`src/rtl/alu_rr_scheduler.sv`:
```
// Two-requester round-robin front end sharing one ALU, with a single-entry
// result register (valid/ready) and per-requester saturating grant counters.
module alu_rr_scheduler #(
  parameter int N     = 16,
  parameter int CNT_W = 16
) (
  input  logic             clk,
  input  logic             rst,
  input  logic             s0_valid,
  output logic             s0_ready,
  input  logic [2:0]       s0_op,
  input  logic [N-1:0]     s0_a,
  input  logic [N-1:0]     s0_b,
  input  logic             s1_valid,
  output logic             s1_ready,
  input  logic [2:0]       s1_op,
  input  logic [N-1:0]     s1_a,
  input  logic [N-1:0]     s1_b,
  output logic             m_valid,
  input  logic             m_ready,
  output logic [N-1:0]     m_y,
  output logic [2:0]       m_op,
  output logic             m_src,
  output logic [CNT_W-1:0] cnt0,
  output logic [CNT_W-1:0] cnt1
);

  localparam logic [CNT_W-1:0] CNT_ONE = {{(CNT_W-1){1'b0}}, 1'b1};

  // Shared ALU; every result is truncated to N bits.
  function automatic logic [N-1:0] alu_eval(input logic [2:0] op,
                                            input logic [N-1:0] a,
                                            input logic [N-1:0] b);
    logic [N-1:0] r;
    case (op)
      3'b000:  r = a + b;
      3'b001:  r = a - b;
      3'b010:  r = a & b;
      3'b011:  r = a | b;
      3'b100:  r = a ^ b;
      3'b101:  r = {a[N-2:0], 1'b0};
      3'b110:  r = {1'b0, a[N-1:1]};
      default: r = a;
    endcase
    return r;
  endfunction

  // Counter increment that sticks at all-ones instead of wrapping.
  function automatic logic [CNT_W-1:0] sat_inc(input logic [CNT_W-1:0] c);
    return (&c) ? c : c + CNT_ONE;
  endfunction

  logic             last_grant;
  logic             slot_free;
  logic             gnt_vld;
  logic             gnt_idx;
  logic             accept;
  logic [2:0]       sel_op;
  logic [N-1:0]     sel_a;
  logic [N-1:0]     sel_b;

  logic             vld_p1;
  logic [N-1:0]     y_p1;
  logic [2:0]       op_p1;
  logic             src_p1;
  logic [CNT_W-1:0] cnt0_q;
  logic [CNT_W-1:0] cnt1_q;

  // Round-robin grant and operand select; readies are held low during reset
  // so no handshake can complete on a reset edge.
  always_comb begin
    slot_free = !vld_p1 || m_ready;
    gnt_vld   = s0_valid || s1_valid;
    if (s0_valid && s1_valid) gnt_idx = ~last_grant;
    else                      gnt_idx = s1_valid;
    s0_ready  = !rst && slot_free && gnt_vld && !gnt_idx;
    s1_ready  = !rst && slot_free && gnt_vld &&  gnt_idx;
    accept    = (s0_valid && s0_ready) || (s1_valid && s1_ready);
    sel_op    = gnt_idx ? s1_op : s0_op;
    sel_a     = gnt_idx ? s1_a  : s0_a;
    sel_b     = gnt_idx ? s1_b  : s0_b;
  end

  // ---- stage p1: result register, arbitration history, grant counters ----
  always_ff @(posedge clk) begin
    if (rst) begin
      vld_p1     <= 1'b0;
      y_p1       <= '0;
      op_p1      <= 3'b000;
      src_p1     <= 1'b0;
      last_grant <= 1'b1;
      cnt0_q     <= '0;
      cnt1_q     <= '0;
    end else if (accept) begin
      vld_p1     <= 1'b1;
      y_p1       <= alu_eval(sel_op, sel_a, sel_b);
      op_p1      <= sel_op;
      src_p1     <= gnt_idx;
      last_grant <= gnt_idx;
      if (gnt_idx) cnt1_q <= sat_inc(cnt1_q);
      else         cnt0_q <= sat_inc(cnt0_q);
    end else if (m_ready) begin
      vld_p1     <= 1'b0;
    end
  end

  assign m_valid = vld_p1;
  assign m_y     = y_p1;
  assign m_op    = op_p1;
  assign m_src   = src_p1;
  assign cnt0    = cnt0_q;
  assign cnt1    = cnt1_q;

endmodule

```
`config.mk`:
```
export PLATFORM = ihp-sg13g2
export DESIGN_NAME = alu_rr_scheduler
export DESIGN_NICKNAME = d
export VERILOG_FILES = /design/src/rtl/alu_rr_scheduler.sv
export SDC_FILE = /design/constraint.sdc
export NUM_CORES = 1
export LEC_CHECK = 0
export ABC_AREA = 1
export BUFFER_PORTS_ARGS = -buffer_cell sg13g2_buf_2
export CAP_MARGIN = 15
export CORE_ASPECT_RATIO = 0.5
export CORE_MARGIN = 35
export CORE_UTILIZATION = 40
export DETAILED_ROUTE_END_ITERATION = 6
export SLEW_MARGIN = 20
export SYNTH_ARGS = -nofsm -noshare
export SYNTH_HDL_FRONTEND = slang
export SYNTH_SLANG_ARGS = --single-unit
```
`constraint.sdc`:
```
create_clock -name clk -period 3.4 [get_ports clk]
set_input_delay 0.34 -clock clk [delete_from_list [all_inputs] [get_ports clk]]
set_output_delay 0.34 -clock clk [all_outputs]
set_load 0.05 [all_outputs]
```
==> results of run 1 <==
==> cell type report <==
class | instances | area (µm²)
Inverter | 81 | 440.9
Multi-Input combinational cell | 510 | 4679
Tie cell | 54 | 391.9
Timing Repair Buffer | 164 | 1435
Clock buffer | 9 | 212.3
Fill cell | 1232 | 9145
Sequential cell | 54 | 2645
Clock inverter | 2 | 10.89
==> critical path, delay by kind of cell <==
family / cells / cell delay (ps)
simple gates: 16 / 1310
buf+inv: 9 / 990
compound gates: 3 / 240
xor+xnor: 1 / 100
==> layer usage <==
layer	share of wire, %	up-vias	GRT usage, %
Metal5	0	-	0
Metal2	60	2080	15.96
Metal3	38	89	8.684
Metal1	-	2629	-
Metal4	2.3	0	0
==> through the flow <==
stage	utilization (%)	worst slack (ps)	total power [µW]
detailed placement	50.59	309.8	1398
global route	51.77	174.6	1846
finish	51.77	470.6	1751
CTS	51.77	498.9	1768
global placement	50.59	396.9	1389
floorplan	-	837.1	1267
==> power by group through the flow <==
stage | logic [µW] | registers [µW] | clock network, µW
floorplan | 284 | 983 | 0
global placement | 466 | 924 | 0
detailed placement | 473 | 925 | 0
CTS | 474 | 916 | 378
global route | 526 | 918 | 402
finish | 474 | 916 | 361
==> cell usage in the layout, fill, tap and decap left out, types with 4 or more instances in the layout <==
master	n
a21oi_1	23
buf_1	29
nor2b_1	18
xnor2_1	17
nand3b_1	11
and4_1	6
buf_8	9
inv_1	83
buf_2	135
nor3_1	33
nand2_2	15
dfrbpq_1	54
a22oi_1	39
nand3_1	40
nor2_2	4
tiehi	54
nor2_1	84
a21oi_2	5
nand2b_1	44
o21ai_1	78
nand2_1	78
==> how the worst max path moves through the flow <==
stage                    start        to  slack, ps  depth (start not counted)
finish                s0_valid   m_y[15]        470                         29
global route        last_grant   m_y[15]        170                         28
CTS                 last_grant   m_y[15]        500                         28
detailed placement    s0_valid   m_y[15]        310                         29
global placement      s0_valid   m_y[15]        400                         28
floorplan             s0_valid  cnt1[12]        840                         19
==> registers in the layout, summed over array words and instances (netlist names) <==
name	cells
cnt0	16
cnt1	16
m_op	3
last_grant	1
m_valid	1
m_y	16
m_src	1
==> cells by family after synthesis <==
kind of cell	count (synthesis)	share of synthesized area, %
and+or+nand+nor	342	36.47
AOI/OAI and AO/OA	150	18.36
buffers and inverters	113	8.988
DFF	54	32.84
xor gates and xnor gates	18	3.244
other	1	0.09011
==> flow_summary.json, run 1 <==
{
  "slowest_delay_ps": 140,
  "drv_fanout": 0,
  "core_area_um2": 18960,
  "drt-metal2-wl_um": 12580,
  "slew_headroom_pct": 85.35,
  "cts_tree": "built",
  "min_period_over_period_pct": 86.16,
  "finalSetupTns_ps": 0,
  "grt_max_degree": 9,
  "instances_no_fill": 874,
  "synthFlopType": "dfrbpq_1",
  "reg2reg_slack_ps": 480,
  "gp_congestion": 0.5144,
  "die_w_um": 270.7,
  "grt_pass1_wl_um": 31920,
  "power_switching_uw": 485.5,
  "yosysSeqAreaShare_pct": 32.84,
  "cts_hold_buf": 0,
  "io_pins": 130,
  "root_buffer": "buf_8",
  "p_comb_share_pct": 27.1,
  "synth_top_area_cell": "dfrbpq_1",
  "finalMaxSlewViolations": 0,
  "grt_pass1_vias": 4888,
  "clock.fmax_mhz": 341.4,
  "taps": 0,
  "fin_worst_skew_ps": 4.384,
  "wl_metal3_um": 8026,
  "p_clk_share_pct": 20.6,
  "r2r_cells": 28,
  "outcome": "completed",
  "power.share.switching_pct": 27.73,
  "critPathRequiredTime_ps": 3460,
  "critPathArrivalTime_ps": 2990,
  "power_frac_seq_pct": 52.3,
  "hold_violations": 0,
  "ys.warnings.count": 1,
  "worst_pin_slew_ps": 367.2,
  "ys_types": 30,
  "hp-class": "flop to flop",
  "p_leak_uw": 0.5984,
  "cts.sinks": 54,
  "worst_hold_slack_ps": 298.1,
  "antenna_found_initial": 0,
  "die_area_um2": 46110,
  "grt.total_usage_pct": 5.961,
  "synth_most_common_cell": "nor2_1",
  "dpl_cell_area_um2": 9593,
  "syn_to_final_growth_pct": 21.85,
  "htree_levels": 3,
  "drive_gt1_share_pct": 19.34,
  "post_cts_resized": 0,
  "dieHeight_um": 170.4,
  "r2r-start": "last_grant",
  "diodes": 0,
  "clock_path_buffers": 2,
  "firstDrtPassIters": 4,
  "io_buffers": 129,
  "wire_per_inst_um": 24.12,
  "synthTopCellsByArea": "dfrbpq_1 33%, o21ai_1 8.8%, nor2_1 7.6%",
  "rsz0062_at_grt": "no",
  "endpoint_kind": "flop",
  "post-cts-setup-buffers": 0,
  "postLayoutCellArea_um2": 9816,
  "dp_cells": 863,
  "power_density_nw_per_um2": 178.4,
  "drc_errors": 0,
  "synthCells": 678,
  "max_cap_viol_count": 0,
  "hold_end": "m_op[2]",
  "ys_ff_latch": 54,
  "hold_path_depth": 2,
  "wl_metal4_um": 477,
  "p_int_uw": 1265,
  "setup_viol": 0,
  "ant_nets": 0,
  "vdd.ir_drop.worst_mv": 3.693,
  "r2r_end": "m_y[15]",
  "clkTransAtPathRegs_ps": 30,
  "cp-start-kind": "primary input",
  "synthTopCellsByCount": "84 x nor2_1, 81 x inv_1, 78 x nand2_1, 78 x o21ai_1, 54 x dfrbpq_1",
  "start_util_pct": 42.49,
  "critPathKind": "primary input to flop",
  "slowest_stage": "buf_2",
  "min_period_ps": 2929,
  "cts_inserted_buffers": 9,
  "path_common_cell": "nand2_2",
  "drt-total-wl_um": 21080,
  "path_max_fanout": 8,
  "grt_overflow": 0,
  "netlist_area_um2": 8056,
  "vias_per_cell": 5.490,
  "dpl.hpwl_um": 18070,
  "rows": 25,
  "netlist.area_leader.share_pct": 32.84,
  "min_from": "m_op[2]",
  "drt-initial-drc-count": 197,
  "synth.avg_cell_area_um2": 11.88,
  "vias": 4798,
  "clock_latency_ps": 180,
  "nets": 949
}
No activity file was read; power rests on OpenSTA's default activity.
==> run 2: changes to the inputs <==
--- a/config.mk
+++ b/config.mk
@@ -5,11 +5,10 @@
 export SDC_FILE = /design/constraint.sdc
 export NUM_CORES = 1
 export LEC_CHECK = 0
-export ABC_AREA = 1
 export BUFFER_PORTS_ARGS = -buffer_cell sg13g2_buf_2
 export CAP_MARGIN = 15
 export CORE_ASPECT_RATIO = 0.5
-export CORE_MARGIN = 35
+export CORE_MARGIN = 30
 export CORE_UTILIZATION = 40
 export DETAILED_ROUTE_END_ITERATION = 6
 export SLEW_MARGIN = 20
==> flow_summary.json, run 2 <==
{
  "min_period_ps": 2733,
  "synth_most_common_cell": "o21ai_1",
  "ys.warnings.count": 1,
  "grt_max_degree": 9,
  "critPathArrivalTime_ps": 2780,
  "max_cap_viol_count": 0,
  "vias": 5584,
  "die_area_um2": 47610,
  "hold_path_depth": 2,
  "vias_per_cell": 6.063,
  "outcome": "completed",
  "post_cts_resized": 0,
  "critPathKind": "primary input to flop",
  "netlist.area_leader.share_pct": 27.33,
  "critPathRequiredTime_ps": 3450,
  "grt.total_usage_pct": 6.780,
  "grt_overflow": 0,
  "syn_to_final_growth_pct": 16.23,
  "path_max_fanout": 7,
  "drive_gt1_share_pct": 16.83,
  "io_pins": 130,
  "drt-initial-drc-count": 313,
  "dieHeight_um": 170.0,
  "synthFlopType": "dfrbpq_1",
  "mostFrequentLayoutCell": "buf_2",
  "r2r_cells": 15,
  "ys_ff_latch": 54,
  "fin_worst_skew_ps": 2.831,
  "firstDrtPassIters": 5,
  "synth_top_area_cell": "dfrbpq_1",
  "cts_hold_buf": 0,
  "synthTopCellsByCount": "81 x o21ai_1, 73 x nor2_1, 66 x nand2_1",
  "clkTransAtPathRegs_ps": 30,
  "finalMaxSlewViolations": 0,
  "start_util_pct": 40.26,
  "finalSetupTns_ps": 0,
  "die_w_um": 280.0,
  "drv_fanout": 0,
  "worst_pin_slew_ps": 499.3,
  "yosysSeqAreaShare_pct": 27.33,
  "wire_per_inst_um": 27.15,
  "setup_viol": 0,
  "diodes": 0,
  "antenna_found_initial": 0,
  "hp-class": "flop to flop",
  "core_area_um2": 24050,
  "nets": 996,
  "root_buffer": "buf_8",
  "drc_errors": 0,
  "drt-total-wl_um": 25010,
  "clock_latency_ps": 170,
  "min_period_over_period_pct": 80.38,
  "ys_types": 39,
  "clock.fmax_mhz": 365.9,
  "p_leak_uw": 0.8318,
  "dpl.hpwl_um": 21270,
  "setup_slack_ps": 667.1,
  "cts_inserted_buffers": 9,
  "ant_nets": 0,
  "io_buffers": 129,
  "hold_violations": 0,
  "fin_util_pct": 46.80,
  "synthCells": 744,
  "taps": 0,
  "preCtsSetupSlack_ps": 487.6,
  "rsz0062_at_grt": "no",
  "grt_pass1_vias": 5491,
  "clock_path_buffers": 2,
  "synthTopCellsByArea": "dfrbpq_1 27%, xnor2_1 7.9%, o21ai_1 7.6%",
  "finalPower_uw": 1876,
  "cts.sinks": 54,
  "vdd.ir_drop.worst_mv": 2.603,
  "endpoint_kind": "flop",
  "grt_pass1_wl_um": 37610,
  "synth.avg_cell_area_um2": 13.01,
  "netlist_area_um2": 9682,
  "slew_headroom_pct": 80.09,
  "htree_levels": 3,
  "cts_tree": "built",
  "rows": 29,
  "post-cts-setup-buffers": 0,
  "mostFrequentLayoutCells": "130 x buf_2, 81 x o21ai_1, 73 x nor2_1, 66 x nand2_1, 65 x a21oi_1",
  "power_density_nw_per_um2": 166.7,
  "cp-start-kind": "primary input",
  "gp_congestion": 0.4945
}
==> run 2: cell types whose count changed after synthesis, sizes merged, moves of 17 or more <==
cell	previous run	this run
xor2	1	26
inv	81	21
xnor2	17	53
nand2	93	67
a21oi	28	68
buf	32	62
nor3	33	16
nand2b	45	16
mux2	0	25
and2	2	23
==> run 2: area by class of cell <==
type,count,area [µm²]
flip-flops and latches,54,2645
fillers,1554,12790
clock buffers,9,212.3
multi-input cells,606,6370
repair buffers,175,1506
clock inverters,2,10.89
inverters,21,116.1
tie cells,54,391.9
==> run 2: cell families after synthesis <==
logic type | after synthesis | share of synthesized area, %
AOI/OAI and AO/OA | 205 | 21.21
xor gates and xnor gates | 79 | 11.85
buffers and inverters | 83 | 6.804
DFF | 54 | 27.33
muxes | 27 | 5.492
other | 1 | 0.07497
and+or+nand+nor | 295 | 27.25
==> run 2: path summary, 6_finish.rpt <==
path	from	to	slack, ps
hold reg to reg	m_op[1]	m_op[1]	290
setup reg to reg	last_grant	m_y[13]	700
setup / recovery	s0_valid	m_y[13]	670
hold / removal	m_op[1]	m_op[1]	290
==> run 2: where the power goes <==
| group | internal [µW] | total (µW) | switching (µW) |
|---|---|---|---|
| clock | 197 | 348 | 151 |
| combinational | 228 | 610 | 381 |
| sequential | 906 | 919 | 13.1 |
| total | 1330 | 1880 | 545 |
==> run 2: through the flow <==
stage / area, µm² / hold slack, ps / instances
final: 11250 / 294.5 / 921
after global routing: 11250 / 307.2 / 921
after CTS: 11250 / 297.2 / 921
after detailed placement: 11030 / 286.8 / 910
after global placement: 11030 / 284.9 / 910
after floorplan: 10070 / 331.0 / 797
==> run 2: routing by layer <==
metal,global-route usage [%],vias to the layer above,wire (µm)
Metal4,0.1187,2,814
Metal2,17.77,2526,14040
Metal5,0,-,1
Metal1,-,2928,-
Metal3,10.08,128,10150
==> run 2: critical path: stages <==
cell and delay [ps]:
buf_2 80, and2_1 140, nor2_2 180, mux2_2 180
buf_1 160, a21oi_1 110, nand2b_1 70, nand4_1 250
a22oi_1 340, a21o_2 210, nor3_1 60, nor3_2 220
o21ai_1 140, and4_1 120, nor4_2 120, a21oi_1 50
==> run 3: changes to the inputs <==
==> constraint.sdc (replaced) <==
create_clock -name clk -period 2.6 [get_ports clk]
set_input_delay 0.26 -clock clk [delete_from_list [all_inputs] [get_ports clk]]
set_output_delay 0.26 -clock clk [all_outputs]
set_load 0.05 [all_outputs]
==> flow_summary.json, run 3 (same netlist as run 2, synthesis figures left out) <==
{
  "outcome": "completed",
  "drive_gt1_share_pct": 17.06,
  "path_buf_inv": 2,
  "instances_no_fill": 938,
  "crit_path_end": "m_y[13]",
  "nets": 1013,
  "slowest_delay_ps": 250,
  "taps": 0,
  "mostFrequentLayoutCells": "134 x buf_2, 81 x o21ai_1, 73 x nor2_1, 66 x nand2_1, 65 x a21oi_1",
  "p_leak_uw": 0.8298,
  "reg2reg_slack_ps": 200,
  "die_w_um": 280.0,
  "fin_worst_skew_ps": 3.357,
  "cp-start-kind": "flop",
  "p_int_uw": 1751,
  "grt_overflow": 0,
  "postLayoutCellArea_um2": 11400,
  "final.fill_count": 1515,
  "cp.depth": 15,
  "clock_latency_ps": 170,
  "grt_pass1_wl_um": 38580,
  "dpl_cell_area_um2": 11160,
  "hold_violations": 0,
  "rows": 29,
  "vias_per_cell": 6.090,
  "cts.sinks": 54,
  "power.share.switching_pct": 29.11,
  "seq_area_um2": 2645,
  "hold_path_depth": 2,
  "drc_errors": 0,
  "power_switching_uw": 719.3,
  "cts_tree": "built",
  "path_cells": "and2_1 > nor2_2 > buf_1 > mux2_1 > inv_1 > nand2_1 > mux2_1 > and3_1 > a21o_2 > nor3_1 > nor3_2 > o21ai_1 > and4_1 > nor4_2 > a21oi_1",
  "antenna_found_initial": 0,
  "vias": 5712,
  "worst_pin_slew_ps": 481.2,
  "htree_levels": 3,
  "critPathRequiredTime_ps": 2650,
  "rsz0062_at_grt": "yes",
  "p_clk_share_pct": 18.3,
  "gp_congestion": 0.4992,
  "power_frac_seq_pct": 48.7,
  "critPathArrivalTime_ps": 2460,
  "dpl.hpwl_um": 21420,
  "grt_max_degree": 9,
  "critPathKind": "flop to flop",
  "grt.total_usage_pct": 6.909,
  "dieHeight_um": 170.0,
  "wire_per_inst_um": 26.89,
  "slowest_stage": "mux2_1",
  "io_pins": 130,
  "diodes": 0,
  "root_buffer": "buf_8",
  "core_area_um2": 24050,
  "p_comb_share_pct": 33.0,
  "min_period_ps": 2404,
  "finalMaxSlewViolations": 0,
  "path_max_fanout": 7,
  "die_area_um2": 47610,
  "io_buffers": 129,
  "drt-total-wl_um": 25220,
  "dp_cells": 925,
  "max_cap_viol_count": 0,
  "hp-class": "flop to flop",
  "r2r_cells": 15,
  "grt_pass1_vias": 5743,
  "mostFrequentLayoutCell": "buf_2",
  "power_density_nw_per_um2": 216.8,
  "endpoint_kind": "flop",
  "r2r-start": "last_grant",
  "path_common_cell": "mux2_1",
  "drt-initial-drc-count": 375,
  "ant_nets": 0,
  "multiInputGateArea_um2": 6370,
  "slew_headroom_pct": 80.81,
  "start_util_pct": 40.26,
  "clock.fmax_mhz": 416.0,
  "crit_path_start": "last_grant",
  "drv_fanout": 0,
  "clock_path_buffers": 2,
  "syn_to_final_growth_pct": 17.75,
  "firstDrtPassIters": 5,
  "path_delay_family": "simple AND/OR/NAND/NOR gates",
  "min_period_over_period_pct": 92.45,
  "r2r_end": "m_y[13]",
  "cts_inserted_buffers": 9,
  "setup_viol": 0,
  "clkTransAtPathRegs_ps": 30,
  "vdd.ir_drop.worst_mv": 1.501
}
[run 3: cell count changes in the layout (fill, tap and decap cells not counted)]
cell	change
buf_8	+1
buf_2	+4
buf_1	+12
[run 3: worst reg2reg max path, delay by kind of cell, from the launching register on]
family | cells | stage delay [ps]
and+or+nand+nor | 8 | 990
muxes | 2 | 410
AOI/OAI and AO/OA | 3 | 350
buffers and inverters | 2 | 340
DFF | 1 | 200
[run 3: metrics by stage]
| step | power (µW) | setup TNS (ps) | setup slack, ps | utilization, % | hold WS, ps |
|---|---|---|---|---|---|
| CTS | 2481 | 0 | 226.7 | 47.33 | 298.9 |
| global placement | 2005 | 0 | 174.2 | 46.40 | 289.8 |
| floorplan | 1802 | 0 | 405.9 | - | 331.0 |
| detailed placement | 2016 | 0 | 101.4 | 46.40 | 288.7 |
| global route | 2596 | -5.536 | -5.536 | 47.41 | 319.4 |
| finish | 2471 | 0 | 196.2 | 47.41 | 294.4 |
[run 3: cell type report]
cell class / instances / area share [%]
multi-input combinational: 606 / 55.88
sequential: 54 / 23.21
timing repair buffer: 192 / 14.50
tie: 54 / 3.438
clock buffer: 9 / 1.862
inverter: 21 / 1.019
clock inverter: 2 / 0.09550
[run 3: timing repair]
action / CTS / global route
hold buffers: 0 / 0
gates resized for setup: 0 / 1
setup endpoints to repair: 0 / 2
setup buffers: 0 / 2
[run 3: worst min-delay path by stage]
stage	startpoint	endpoint	slack [ps]
after floorplan	last_grant	last_grant	330
after CTS	m_y[2]	m_y[2]	300
after global placement	m_src	m_src	290
after detailed placement	m_y[2]	m_y[2]	290
after global routing	m_y[2]	m_y[2]	320
final	m_y[4]	m_y[4]	290
[run 3: routing by layer]
metal,track usage [%],wire (µm),vias to the layer above
Metal5,0,0,-
Metal4,0.03654,1037,0
Metal3,10.17,10270,164
Metal2,18.32,13910,2583
Metal1,-,-,2965
[run 3: power by group through the flow]
stage	logic, µW	registers, µW	clock network (µW)
2_1_floorplan	516	1290	0
5_1_grt	892	1210	499
3_5_place_dp	803	1210	0
6_report	815	1200	453
4_1_cts	806	1200	472
3_3_place_gp	792	1210	0
